$ cat src/rtl/rv32_clint_pkg.sv
// Shared definitions for the core-local interruptor: register offsets,
// decoded register selector and the byte-enable merge helper.
package rv32_clint_pkg;

    localparam logic [15:0] CLINT_MSIP        = 16'h0000;
    localparam logic [15:0] CLINT_MTIMECMP_LO = 16'h4000;
    localparam logic [15:0] CLINT_MTIMECMP_HI = 16'h4004;
    localparam logic [15:0] CLINT_MTIME_LO    = 16'hBFF8;
    localparam logic [15:0] CLINT_MTIME_HI    = 16'hBFFC;

    typedef enum logic [2:0] {
        SEL_NONE,
        SEL_MSIP,
        SEL_MTIMECMP_LO,
        SEL_MTIMECMP_HI,
        SEL_MTIME_LO,
        SEL_MTIME_HI
    } reg_sel_e;

    // Merge a write into an existing word, one byte lane per enable bit.
    function automatic logic [31:0] apply_be(input logic [31:0] old,
                                             input logic [31:0] wdata,
                                             input logic [3:0]  be);
        logic [31:0] merged;
        merged = old;
        for (int unsigned i = 0; i < 4; i++) begin
            if (be[i]) begin
                merged[8*i +: 8] = wdata[8*i +: 8];
            end
        end
        return merged;
    endfunction

endpackage

$ cat src/rtl/rv32_clint_if.sv
// Single-cycle peripheral bus as seen by the CLINT.
interface rv32_clint_if #(
    parameter int unsigned ADDR_W = 16
) ();

    logic              bus_req;
    logic              bus_we;
    logic [ADDR_W-1:0] bus_addr;
    logic [3:0]        bus_be;
    logic [31:0]       bus_wdata;
    logic              bus_ack;
    logic [31:0]       bus_rdata;

    modport master (
        output bus_req,
        output bus_we,
        output bus_addr,
        output bus_be,
        output bus_wdata,
        input  bus_ack,
        input  bus_rdata
    );

    modport slave (
        input  bus_req,
        input  bus_we,
        input  bus_addr,
        input  bus_be,
        input  bus_wdata,
        output bus_ack,
        output bus_rdata
    );

endinterface

$ cat src/rtl/rv32_clint_prescaler.sv
// mtime prescaler: one tick every PRESCALE clock cycles.
module rv32_clint_prescaler #(
    parameter int unsigned PRESCALE = 1
) (
    input  logic clk,
    input  logic rst_n,
    output logic tick
);

    localparam int unsigned CNT_W = (PRESCALE > 1) ? $clog2(PRESCALE) : 1;
    localparam logic [CNT_W-1:0] RELOAD = CNT_W'(PRESCALE - 1);

    logic [CNT_W-1:0] count_q;
    logic [CNT_W-1:0] count_d;

    // Counting down from PRESCALE-1 to 0 gives the same tick phase as an
    // up-count 0..PRESCALE-1 that ticks at the top: first tick PRESCALE-1
    // cycles after reset, then every PRESCALE cycles.
    assign tick = (count_q == '0);

    // Next count: reload on tick, otherwise decrement.
    always_comb begin
        count_d = tick ? RELOAD : (count_q - 1'b1);
    end

    // Free-running counter register.
    always_ff @(posedge clk or negedge rst_n) begin
        if (!rst_n) begin
            count_q <= RELOAD;
        end else begin
            count_q <= count_d;
        end
    end

endmodule

$ cat src/rtl/rv32_clint.sv
// Core-local interruptor: machine timer (mtime/mtimecmp) and software
// interrupt (msip) registers behind the single-cycle peripheral bus.
module rv32_clint
    import rv32_clint_pkg::*;
#(
    parameter int unsigned PRESCALE       = 1,
    parameter int unsigned ADDR_W         = 16,
    parameter logic [63:0] RESET_MTIMECMP = 64'hFFFF_FFFF_FFFF_FFFF
) (
    input  logic              clk,
    input  logic              rst_n,
    rv32_clint_if.slave       bus,
    output logic              irq_software,
    output logic              irq_timer
);

    localparam logic [ADDR_W-1:0] A_MSIP        = ADDR_W'(CLINT_MSIP);
    localparam logic [ADDR_W-1:0] A_MTIMECMP_LO = ADDR_W'(CLINT_MTIMECMP_LO);
    localparam logic [ADDR_W-1:0] A_MTIMECMP_HI = ADDR_W'(CLINT_MTIMECMP_HI);
    localparam logic [ADDR_W-1:0] A_MTIME_LO    = ADDR_W'(CLINT_MTIME_LO);
    localparam logic [ADDR_W-1:0] A_MTIME_HI    = ADDR_W'(CLINT_MTIME_HI);

    logic        tick;
    reg_sel_e    sel;
    logic        wr_en;
    logic        rd_en;
    logic [31:0] msip_word;

    logic [63:0] mtime_q,      mtime_d;
    logic [63:0] mtimecmp_q,   mtimecmp_d;
    logic        msip_q,       msip_d;
    logic        ack_q,        ack_d;
    logic [31:0] rdata_q,      rdata_d;
    logic        irq_timer_q,  irq_timer_d;

    // Address bits [1:0] carry no information on a word-aligned bus.
    logic unused_addr_bits;
    assign unused_addr_bits = ^bus.bus_addr[1:0];

    rv32_clint_prescaler #(
        .PRESCALE (PRESCALE)
    ) u_prescaler (
        .clk   (clk),
        .rst_n (rst_n),
        .tick  (tick)
    );

    assign wr_en = bus.bus_req &  bus.bus_we;
    assign rd_en = bus.bus_req & ~bus.bus_we;

    // Word-address decode of the register map; anything else is unmapped.
    always_comb begin
        sel = SEL_NONE;
        if (bus.bus_addr[ADDR_W-1:2] == A_MSIP[ADDR_W-1:2]) begin
            sel = SEL_MSIP;
        end else if (bus.bus_addr[ADDR_W-1:2] == A_MTIMECMP_LO[ADDR_W-1:2]) begin
            sel = SEL_MTIMECMP_LO;
        end else if (bus.bus_addr[ADDR_W-1:2] == A_MTIMECMP_HI[ADDR_W-1:2]) begin
            sel = SEL_MTIMECMP_HI;
        end else if (bus.bus_addr[ADDR_W-1:2] == A_MTIME_LO[ADDR_W-1:2]) begin
            sel = SEL_MTIME_LO;
        end else if (bus.bus_addr[ADDR_W-1:2] == A_MTIME_HI[ADDR_W-1:2]) begin
            sel = SEL_MTIME_HI;
        end
    end

    // Register next-state: tick increment, overridden by any bus write.
    always_comb begin
        mtime_d    = mtime_q;
        mtimecmp_d = mtimecmp_q;
        msip_d     = msip_q;
        msip_word  = apply_be({31'b0, msip_q}, bus.bus_wdata, bus.bus_be);

        if (tick) begin
            mtime_d = mtime_q + 64'd1;
        end

        // A write to either mtime half replaces the whole next value, so the
        // tick increment (and its carry) is dropped for that cycle.
        if (wr_en) begin
            case (sel)
                SEL_MSIP:        msip_d = msip_word[0];
                SEL_MTIMECMP_LO: mtimecmp_d[31:0]  = apply_be(mtimecmp_q[31:0],
                                                              bus.bus_wdata, bus.bus_be);
                SEL_MTIMECMP_HI: mtimecmp_d[63:32] = apply_be(mtimecmp_q[63:32],
                                                              bus.bus_wdata, bus.bus_be);
                SEL_MTIME_LO:    mtime_d = {mtime_q[63:32],
                                            apply_be(mtime_q[31:0], bus.bus_wdata, bus.bus_be)};
                SEL_MTIME_HI:    mtime_d = {apply_be(mtime_q[63:32], bus.bus_wdata, bus.bus_be),
                                            mtime_q[31:0]};
                default:         ;
            endcase
        end
    end

    // Bus response next-state: ack every request, read data from current state.
    always_comb begin
        ack_d   = bus.bus_req;
        rdata_d = '0;
        if (rd_en) begin
            case (sel)
                SEL_MSIP:        rdata_d = {31'b0, msip_q};
                SEL_MTIMECMP_LO: rdata_d = mtimecmp_q[31:0];
                SEL_MTIMECMP_HI: rdata_d = mtimecmp_q[63:32];
                SEL_MTIME_LO:    rdata_d = mtime_q[31:0];
                SEL_MTIME_HI:    rdata_d = mtime_q[63:32];
                default:         rdata_d = '0;
            endcase
        end
    end

    // Timer comparator on the current register values.
    always_comb begin
        irq_timer_d = (mtime_q >= mtimecmp_q);
    end

    // State, response and interrupt registers.
    always_ff @(posedge clk or negedge rst_n) begin
        if (!rst_n) begin
            mtime_q     <= '0;
            mtimecmp_q  <= RESET_MTIMECMP;
            msip_q      <= 1'b0;
            ack_q       <= 1'b0;
            rdata_q     <= '0;
            irq_timer_q <= 1'b0;
        end else begin
            mtime_q     <= mtime_d;
            mtimecmp_q  <= mtimecmp_d;
            msip_q      <= msip_d;
            ack_q       <= ack_d;
            rdata_q     <= rdata_d;
            irq_timer_q <= irq_timer_d;
        end
    end

    assign bus.bus_ack   = ack_q;
    assign bus.bus_rdata = rdata_q;
    assign irq_software  = msip_q;
    assign irq_timer     = irq_timer_q;

endmodule
$ cat src/flat_wrapper.sv
// flat-port wrapper written by rule: the top's interface ports become plain ports
module rv32_clint_flat import rv32_clint_pkg::*;
#(
    parameter int unsigned PRESCALE       = 1,
    parameter int unsigned ADDR_W         = 16,
    parameter logic [63:0] RESET_MTIMECMP = 64'hFFFF_FFFF_FFFF_FFFF
)
  (clk, rst_n, irq_software, irq_timer, bus_bus_req, bus_bus_we, bus_bus_addr, bus_bus_be, bus_bus_wdata, bus_bus_ack, bus_bus_rdata);
  rv32_clint_if #(.ADDR_W(ADDR_W)) bus_i ();
  input  logic clk;
  input  logic rst_n;
  output logic irq_software;
  output logic irq_timer;
  input wire logic [$bits(bus_i.bus_req)-1:0] bus_bus_req;
  input wire logic [$bits(bus_i.bus_we)-1:0] bus_bus_we;
  input wire logic [$bits(bus_i.bus_addr)-1:0] bus_bus_addr;
  input wire logic [$bits(bus_i.bus_be)-1:0] bus_bus_be;
  input wire logic [$bits(bus_i.bus_wdata)-1:0] bus_bus_wdata;
  output wire logic [$bits(bus_i.bus_ack)-1:0] bus_bus_ack;
  output wire logic [$bits(bus_i.bus_rdata)-1:0] bus_bus_rdata;
  assign bus_i.bus_req = bus_bus_req;
  assign bus_i.bus_we = bus_bus_we;
  assign bus_i.bus_addr = bus_bus_addr;
  assign bus_i.bus_be = bus_bus_be;
  assign bus_i.bus_wdata = bus_bus_wdata;
  assign bus_bus_ack = bus_i.bus_ack;
  assign bus_bus_rdata = bus_i.bus_rdata;
  rv32_clint #(.PRESCALE(PRESCALE), .ADDR_W(ADDR_W), .RESET_MTIMECMP(RESET_MTIMECMP)) u_core (.clk(clk), .rst_n(rst_n), .bus(bus_i), .irq_software(irq_software), .irq_timer(irq_timer));
endmodule
$ cat config.mk
export PLATFORM = asap7
export DESIGN_NAME = rv32_clint_flat
export DESIGN_NICKNAME = d
export VERILOG_FILES = /design/src/rtl/rv32_clint_pkg.sv /design/src/rtl/rv32_clint_if.sv /design/src/rtl/rv32_clint_prescaler.sv /design/src/rtl/rv32_clint.sv /design/src/flat_wrapper.sv
export SDC_FILE = /design/constraint.sdc
export NUM_CORES = 1
export LEC_CHECK = 0
export CAP_MARGIN = 20
export CORE_AREA = 1 1 22.8 23
export CORNER = BC
export CTS_CLUSTER_DIAMETER = 50
export DETAILED_ROUTE_END_ITERATION = 8
export DIE_AREA = 0 0 23.8 24
export DONT_BUFFER_PORTS = 1
export PLACE_DENSITY = 0.58
export SETUP_SLACK_MARGIN = 2.0
export SYNTH_ARGS = -nofsm -noshare
export SYNTH_HDL_FRONTEND = slang
export SYNTH_SLANG_ARGS = --single-unit
$ cat constraint.sdc
# times in ps, capacitances in fF
create_clock -name clk -period 414 [get_ports clk]
set_input_delay 62.1 -clock clk [delete_from_list [all_inputs] [get_ports clk]]
set_output_delay 62.1 -clock clk [all_outputs]
set_load 0.5 [all_outputs]
==> flow_summary.toml, run 1 <==
[yosys]
yosysWarnings = 1
synth_simple_gate_area_share_pct = 18.79
synth-adder-area-share_pct = 1.684
synth_cell_types = 36
syn-cell-area_um2 = 163.7
synth_seq_cells = 163
synth_ff_type = "DFFASRHQNx1"
syn_inst = 1263
async_reset_ff_share_pct = 100.0
yosysSeqAreaShare_pct = 37.75
synth-xor-area-share_pct = 3.626
synth_comb_area_leader = "compound AO/OA/AOI/OAI gates"
synth_compound_area_share_pct = 29.45
syn_avg_cell_area_um2 = 0.1296

[floorplan]
die_area_um2 = 571.2
rows = 81
io-pin-count = 91
initial_core_util_pct = 34.39
die_y_um = 24
chipWidth_um = 23.80
core_um2 = 475.9

[timing]
fin_skew_ps = 4.687
tightest_slew_ps = 223.5
setup_violations = 0
drv_slew = 0
setup_tns_ps = 0
relSlewSlack_pct = 30.15
hold_violations = 0
rsz0062_at_grt = "no"
fin_ws_ps = 55.10
layout_min_cycle_time_ps = 358.9
post-route-period-util_pct = 86.69
max_freq_ghz = 2.786

[pwr]
vdd_drop_max_v = 0.004660
netSwitchingFraction_pct = 27.44
power_leakage_nw = 107.3
pwr-share-seq_pct = 32.8
intPower_mw = 0.9030
p_switching_mw = 0.3416
pwr-share-comb_pct = 7.3
powerDensity_mw_per_mm2 = 6924
pwr-share-clk_pct = 59.9

[routing]
vias = 12750
drt_pass1_iterations = 4
ant_nets = 0
routed_via_density = 8.124
drt-total-wl_um = 4361
drc = 0
wire_per_inst_um = 2.779
drt_iter0_markers = 346

[setup_path]
crit_arrival_ps = 404
crit_path_end = "u_core.mtime_q[60]"
cp.depth = 8
crit_path_start = "u_core.mtime_q[0]"
crit_chain = "OR5x1 > OR4x2 > OR4x2 > OR3x2 > OR2x2 > OA211x2 > AO221x1 > AOI21x1"
rr_endpoint = "u_core.mtime_q[60]"
ff2ff_path_depth = 8
cpPeakStageDelay_ps = 62
setup.worst_path.end_class = "flop"
start_kind = "flop"
cp_num_buf_inv = 0
cp.required_ps = 459
r2r_start = "u_core.mtime_q[0]"
cpMaxStageDelayCell = "DFFASRHQNx1"
worstSetupPathType = "flop to flop"
path_max_fanout = 11
path_delay_family = "simple AND/OR/NAND/NOR gates"
crit_top_cell = "OR4x2"
worst-r2r-setup-slack_ps = 55

[layout]
multi_input_comb_area_um2 = 87.70
final-seq-area_um2 = 61.79
n_antenna_cell = 0
final.fill_count = 2427
final_cells = 1569
syn2layout_area_growth_pct = 9.826
nNetsFinal = 1451
drive_gt1_share_pct = 25.73
final_common_cell = "INVx1"
layout_common_cells = "INVx1, DFFASRHQNx1, TIEHIx1"

[global_routing]
track_usage_pct = 9.071
grt_pass1_vias = 11070
grt.overflow.total = 0
grt_pass1_wl_um = 6406
grt_max_degree = 127

[place]
io_buffers = 0
gp_congestion = 0.5799
dp_hpwl_um = 2960
numPlacedInstances = 1507
pre_cts_ws_ps = 64.55

[clock_tree]
cts.repair.resized = 0
cts_max_path_buffers = 2
tritoncts = "built"
hold_buffers = 21
clkSlewWorstSetupHoldPaths_ps = 10
clock-sinks = 163
worstSkewPairLatency_ps = 62
cts-root-buf = "BUFx8"
htreeDepth = 4
cts_setup_buffers = 0
cts_made_buffers = 17

[hold_path]
hold_path.class = "input port to flop"

[outcome]
status = "finished, final reports clean"

[run]
maxCapViolCount = 0
## logic make-up after synthesis
| family | after synthesis |
|---|---|
| compound gates | 446 |
| xor+xnor | 37 |
| fa+ha+maj | 21 |
| buf+inv | 260 |
| flops | 163 |
| other cells | 1 |
| simple gates | 335 |
## per-stage QoR
| stage | area [um2] | hold WS, ps | total power, mW | util, % |
|---|---|---|---|---|
| floorplan | 170.8 | 36.31 | 0.4906 | - |
| global placement | 169.8 | 47.04 | 0.4816 | 35.67 |
| detailed placement | 169.8 | 47.15 | 0.4826 | 35.67 |
| CTS | 178.7 | 0.01598 | 1.242 | 37.54 |
| global route | 179.8 | 0.01323 | 1.284 | 37.77 |
| finish | 179.8 | 3.819 | 1.245 | 37.77 |
## synthesized netlist by cell type (5+ instances only)
library cell	instances	area, um2
AND4x1	10	1.021
AO21x1	136	11.90
DFFASRHQNx1	163	61.79
XNOR2x2	12	1.925
AND2x2	16	1.400
OR4x1	27	2.756
OA21x2	103	10.51
INVx1	169	7.392
OR5x1	13	1.516
AOI22x1	10	1.458
BUFx2	87	6.342
AOI211x1	6	1.050
NAND2x1	118	10.32
AO32x1	29	3.383
OR3x1	49	4.287
MAJx2	21	2.756
OA211x2	87	10.15
AO22x1	23	3.018
AO221x1	11	1.604
OR2x2	18	1.575
XOR2x2	25	4.010
OAI21x1	15	1.750
NOR2x1	30	2.624
AND3x1	43	3.762
AOI21x1	18	2.100
NOR3x1	5	0.8019
## power groups by stage
stage	clock network (mW)	logic, mW	registers [mW]
floorplan	0	0.0859	0.405
global placement	0	0.0666	0.415
detailed placement	0	0.0671	0.416
CTS	0.757	0.0773	0.407
global route	0.778	0.0969	0.408
finish	0.746	0.0912	0.408
## cell type report
type | count | share of cell area, %
multi-input cells | 839 | 48.79
flip-flops and latches | 163 | 34.37
inverters | 169 | 4.112
tie cells | 163 | 3.966
clock buffers | 26 | 3.869
well taps | 162 | 2.628
repair buffers | 42 | 2.028
clock inverters | 5 | 0.2352
## how the worst min path moves through the flow
stage	from	to	cells past startpoint
after floorplan	rst_n	u_core.mtimecmp_q[0]	0
after global placement	u_core.mtimecmp_q[24]	u_core.mtimecmp_q[24]	1
after detailed placement	u_core.mtimecmp_q[24]	u_core.mtimecmp_q[24]	1
after CTS	bus_bus_wdata[6]	u_core.mtimecmp_q[6]	1
after global routing	bus_bus_wdata[16]	u_core.mtimecmp_q[48]	1
final	bus_bus_wdata[7]	u_core.mtimecmp_q[39]	1
## worst reg2reg max path, stage delays in order, from the launching register on
cell,delay (ps)
DFFASRHQNx1,62
OR5x1,50
OR4x2,48
OR4x2,44
OR3x2,37
OR2x2,37
OA211x2,31
AO221x1,25
AOI21x1,10
## flip-flops by register name, indices dropped and copies added, names as in the netlist
name	flops
u_core.irq_software	1
u_core.bus.bus_rdata	32
u_core.bus.bus_ack	1
u_core.mtimecmp_q	64
u_core.irq_timer	1
u_core.mtime_q	64
## per-layer routing
layer,wire [um],vias up,GRT usage [%]
M7,0,-,0
M6,0,0,0
M5,87,0,1.974
M4,440,80,2.906
M3,2119,798,17.63
M2,1714,7317,21.98
M1,-,4551,-
Power figures use the tool's default switching activity.
==> run 2: changes to the inputs <==
--- a/config.mk
+++ b/config.mk
@@ -5,14 +5,13 @@
 export SDC_FILE = /design/constraint.sdc
 export NUM_CORES = 1
 export LEC_CHECK = 0
-export CAP_MARGIN = 20
 export CORE_AREA = 1 1 22.8 23
 export CORNER = BC
 export CTS_CLUSTER_DIAMETER = 50
 export DETAILED_ROUTE_END_ITERATION = 8
 export DIE_AREA = 0 0 23.8 24
 export DONT_BUFFER_PORTS = 1
-export PLACE_DENSITY = 0.58
+export PLACE_DENSITY_LB_ADDON = 0.3
 export SETUP_SLACK_MARGIN = 2.0
 export SYNTH_ARGS = -nofsm -noshare
 export SYNTH_HDL_FRONTEND = slang
==> run 2 against run 1 <==
  * The flow now finishes with violations (max-slew violations)
  * Clock-buffer cell count fell by 2
  * Clock skew rose by 2.8 ps
  * Final area fell by 0.19%
  * Sequential power barely moved
  * Register-to-register slack improved by 3 ps
  * Cell count barely moved
  * Worst setup slack improved by 2.7 ps
  * Critical endpoint unchanged
  * Largest power group unchanged
==> flow_summary.toml, run 2 (synthesized netlist as in run 1, its figures left out) <==
[layout]
n_antenna_cell = 0
final-seq-area_um2 = 61.79
final_common_cell = "INVx1"
layout_common_cells = "INVx1, DFFASRHQNx1, TIEHIx1"
final_cells = 1568
syn2layout_area_growth_pct = 9.612
final_util_pct = 37.70
nNetsFinal = 1449
multi_input_comb_area_um2 = 87.70
drive_gt1_share_pct = 25.68
final.fill_count = 2424

[pwr]
pwr-share-comb_pct = 6.5
pwr-share-seq_pct = 32.7
powerDensity_mw_per_mm2 = 6949
netSwitchingFraction_pct = 27.71
power_leakage_nw = 106.9
p_switching_mw = 0.3455
vdd_drop_max_v = 0.003706
intPower_mw = 0.9011
pwr-share-clk_pct = 60.8

[clock_tree]
cts.repair.resized = 0
worstSkewPairLatency_ps = 64
htreeDepth = 4
cts_max_path_buffers = 2
clkSlewWorstSetupHoldPaths_ps = 10
hold_buffers = 21
cts-root-buf = "BUFx8"
cts_setup_buffers = 0
cts_made_buffers = 17
tritoncts = "built"
clock-sinks = 163

[timing]
drv_slew = 54
whs_ps = 2.832
setup_violations = 0
hold_violations = 0
max_freq_ghz = 2.807
relSlewSlack_pct = -10.86
layout_min_cycle_time_ps = 356.2
tightest_slew_ps = 354.7
setup_tns_ps = 0
fin_skew_ps = 7.527
rsz0062_at_grt = "no"
fin_ws_ps = 57.81
post-route-period-util_pct = 86.04

[global_routing]
grt_pass1_vias = 11020
track_usage_pct = 8.962
grt_pass1_wl_um = 6352
grt.overflow.total = 0
grt_max_degree = 127

[floorplan]
die_area_um2 = 571.2
rows = 81
io-pin-count = 91
chipWidth_um = 23.80
core_um2 = 475.9
initial_core_util_pct = 34.39
die_y_um = 24

[outcome]
violations = "max-slew violations"
status = "finished, violations left"

[routing]
routed_via_density = 8.200
drt_pass1_iterations = 4
drt_iter0_markers = 382
ant_nets = 0
drc = 0
drt-total-wl_um = 4327
vias = 12860
wire_per_inst_um = 2.760

[hold_path]
hold_start = "bus_bus_wdata[24]"
hold_path.class = "input port to flop"
hold_depth = 2
min_to = "u_core.mtime_q[56]"

[place]
dp_hpwl_um = 2941
gp_congestion = 0.5790
io_buffers = 0
pre_cts_ws_ps = 65.63
numPlacedInstances = 1505

[setup_path]
cpPeakStageDelay_ps = 61
crit_top_cell = "OR4x2"
r2r_start = "u_core.mtime_q[0]"
rr_endpoint = "u_core.mtime_q[60]"
crit_arrival_ps = 402
cpMaxStageDelayCell = "DFFASRHQNx1"
ff2ff_path_depth = 8
worstSetupPathType = "flop to flop"
start_kind = "flop"
setup.worst_path.end_class = "flop"
path_delay_family = "simple AND/OR/NAND/NOR gates"
crit_chain = "OR5x1 > OR4x2 > OR4x2 > OR3x2 > OR2x2 > OA211x2 > AO221x1 > AOI21x1"
cp_num_buf_inv = 0
worst-r2r-setup-slack_ps = 58
path_max_fanout = 11
cp.required_ps = 459

[run]
maxCapViolCount = 0
==> run 2: power by group through the flow <==
stage / sequential, mW / clock, mW / combinational [mW]
after floorplan: 0.405 / 0 / 0.0859
after global placement: 0.415 / 0 / 0.0663
after detailed placement: 0.415 / 0 / 0.0665
after CTS: 0.407 / 0.766 / 0.0757
after global routing: 0.408 / 0.788 / 0.0853
final: 0.407 / 0.758 / 0.0815
==> run 2: layout make-up <==
class / count / area share [%]
multi-input combinational: 839 / 48.88
sequential: 163 / 34.44
inverter: 169 / 4.120
tie: 163 / 3.974
clock buffer: 24 / 3.771
tap: 162 / 2.633
timing repair buffer: 40 / 1.764
clock inverter: 8 / 0.4145
==> run 2: per-layer routing <==
layer	GRT usage (%)	wire (um)	vias to the layer above
M7	0	0	-
M6	0	0	0
M5	2.217	96	0
M4	2.545	427	80
M3	17.17	2074	814
M2	22.07	1728	7415
M1	-	-	4548
==> run 2: metrics by stage <==
stage               total power, mW  instance area (um2)
finish                        1.247                179.4
global route                  1.282                179.4
CTS                           1.249                178.7
detailed placement           0.4817                169.6
global placement             0.4811                169.6
floorplan                    0.4906                170.8
==> run 2: how the worst max path moves through the flow <==
| stage | end | startpoint | cells past startpoint | slack (ps) |
|---|---|---|---|---|
| 2_1_floorplan | u_core.mtime_q[56] | u_core.mtime_q[4] | 9 | 95 |
| 5_1_grt | u_core.mtime_q[60] | u_core.mtime_q[0] | 8 | 52 |
| 4_1_cts | u_core.mtime_q[56] | u_core.mtime_q[0] | 8 | 59 |
| 3_5_place_dp | u_core.mtime_q[60] | u_core.mtime_q[0] | 8 | 66 |
| 3_3_place_gp | u_core.mtime_q[60] | u_core.mtime_q[0] | 8 | 67 |
| 6_report | u_core.mtime_q[60] | u_core.mtime_q[0] | 8 | 58 |
==> run 3: changes to the inputs <==
--- a/config.mk
+++ b/config.mk
@@ -5,13 +5,14 @@
 export SDC_FILE = /design/constraint.sdc
 export NUM_CORES = 1
 export LEC_CHECK = 0
-export CORE_AREA = 1 1 22.8 23
+export CORE_AREA = 1 1 17.1 17.3
 export CORNER = BC
 export CTS_CLUSTER_DIAMETER = 50
 export DETAILED_ROUTE_END_ITERATION = 8
-export DIE_AREA = 0 0 23.8 24
+export DIE_AREA = 0 0 18.1 18.3
 export DONT_BUFFER_PORTS = 1
 export PLACE_DENSITY_LB_ADDON = 0.3
+export REMOVE_ABC_BUFFERS = 1
 export SETUP_SLACK_MARGIN = 2.0
 export SYNTH_ARGS = -nofsm -noshare
 export SYNTH_HDL_FRONTEND = slang
==> run 3 against run 2 <==
  * Critical path depth unchanged
  * Critical path type unchanged
  * Combinational power up 14%
  * Clock power down 29%
  * Fmax about the same
  * Final area down 1.1%
  * Via count about the same
  * Flip-flop and latch count unchanged
  * The flow now finishes without violations
==> flow_summary.toml, run 3 (synthesized netlist as in run 1, its figures left out) <==
[clock_tree]
htreeDepth = 4
cts_made_buffers = 17
worstSkewPairLatency_ps = 68
clock-sinks = 163
cts_setup_buffers = 0
cts-root-buf = "BUFx4"
clkSlewWorstSetupHoldPaths_ps = 18
tritoncts = "built"
cts_max_path_buffers = 2

[timing]
drv_slew = 0
rsz0062_at_grt = "no"
tightest_slew_ps = 243.5
hold_violations = 0
fin_ws_ps = 57.87
max_freq_ghz = 2.808
fin_skew_ps = 6.861
setup_violations = 0
relSlewSlack_pct = 23.91
post-route-period-util_pct = 86.02
layout_min_cycle_time_ps = 356.1
setup_tns_ps = 0

[layout]
layout_common_cells = "INVx1, DFFASRHQNx1, TIEHIx1"
drive_gt1_share_pct = 26.10
syn2layout_area_growth_pct = 8.445
final_common_cell = "INVx1"
final.fill_count = 1389
n_antenna_cell = 0
nNetsFinal = 1457

[pwr]
vdd_drop_max_v = 0.003226
pwr-share-seq_pct = 39.2
powerDensity_mw_per_mm2 = 5829
netSwitchingFraction_pct = 33.26
intPower_mw = 0.6904
pwr-share-clk_pct = 51.8
p_switching_mw = 0.3442
pwr-share-comb_pct = 9.0
power_leakage_nw = 104.9

[outcome]
status = "finished, final reports clean"

[place]
gp_congestion = 0.5960
pre_cts_ws_ps = 70.01
io_buffers = 0
dp_hpwl_um = 2623

[routing]
drt_iter0_markers = 313
drc = 0
vias = 12860
routed_via_density = 8.382
drt-total-wl_um = 3836
wire_per_inst_um = 2.501
drt_pass1_iterations = 5
ant_nets = 0

[setup_path]
cp.required_ps = 461
worstSetupPathType = "flop to flop"
crit_arrival_ps = 404
path_max_fanout = 11
setup.worst_path.end_class = "flop"
start_kind = "flop"
worst-r2r-setup-slack_ps = 58

[floorplan]
initial_core_util_pct = 63.00
io-pin-count = 91
die_y_um = 18.30
core_um2 = 259.8
rows = 60
chipWidth_um = 18.10
die_area_um2 = 331.2

[global_routing]
track_usage_pct = 13.73
grt.overflow.total = 0
grt_max_degree = 127
grt_pass1_vias = 11240
grt_pass1_wl_um = 5871

[run]
maxCapViolCount = 0

[hold_path]
hold_path.class = "input port to flop"
-- run 3: cell types whose count changed in the layout (fill, tap and decap cells not counted), sizes merged --
| cell | delta |
|---|---|
| CKINVDC | +5 |
| INV | +1 |
| BUF | +2 |
-- run 3: stage by stage --
stage          cells  util (%)  power [mW]  cell area, um2  hold slack, ps
6_report        1534     68.32       1.035           177.5           1.881
5_1_grt         1534     68.32       1.055           177.5          0.4066
4_1_cts         1521     67.95       1.027           176.5          0.2023
3_5_place_dp    1465     64.89      0.4811           168.6           47.60
3_3_place_gp    1465     64.89      0.4802           168.6           46.09
2_1_floorplan   1334         -      0.4732           164.0           36.31
-- run 3: final timing paths --
kind	from	cells past startpoint	to
hold / removal	bus_bus_wdata[17]	2	u_core.mtimecmp_q[49]
min in group asynchronous	rst_n	1	u_core.bus.bus_rdata[28]
max in group asynchronous	rst_n	1	u_core.mtimecmp_q[51]
hold reg to reg	u_core.mtimecmp_q[24]	1	u_core.mtimecmp_q[24]
setup reg to reg	u_core.mtime_q[0]	8	u_core.mtime_q[60]
setup / recovery	u_core.mtime_q[0]	8	u_core.mtime_q[60]
-- run 3: critical path: stages, from the launching register on --
cell and delay, ps:
DFFASRHQNx1 63, OR5x1 48, OR4x2 45, OR4x2 41, OR3x2 37, OR2x2 35, OA211x2 27, AO221x1 24
AOI21x1 10
-- run 3: layout make-up --
| type | instances | area (um2) | share of cell area, % |
|---|---|---|---|
| Clock inverter | 14 | 2.406 | 1.355 |
| Multi-Input combinational cell | 839 | 87.70 | 49.41 |
| Timing Repair Buffer | 48 | 3.980 | 2.242 |
| Clock buffer | 18 | 3.601 | 2.029 |
| Tap cell | 120 | 3.499 | 1.971 |
| Inverter | 169 | 7.392 | 4.165 |
| Sequential cell | 163 | 61.79 | 34.81 |
| Tie cell | 163 | 7.130 | 4.017 |
-- run 3: what timing repair did --
item,CTS,global route
endpoints found under the setup margin,0,0
endpoints found under the hold margin,116,14
hold buffers,24,13
-- run 3: power groups by stage --
stage          Sequential (mW)  Clock, mW  Combinational [mW]
2_1_floorplan            0.412          0              0.0609
3_3_place_gp             0.415          0              0.0653
3_5_place_dp             0.415          0              0.0660
4_1_cts                  0.406      0.534              0.0871
5_1_grt                  0.407      0.551              0.0970
6_report                 0.406      0.536              0.0928
-- run 3: layer usage --
layer,wire length [um],vias up,global-route usage (%)
M5,83,2,2.397
M1,-,4564,-
M2,1189,6920,33.98
M3,1885,1276,27.50
M7,0,-,0
M6,0,2,0
M4,677,94,3.564
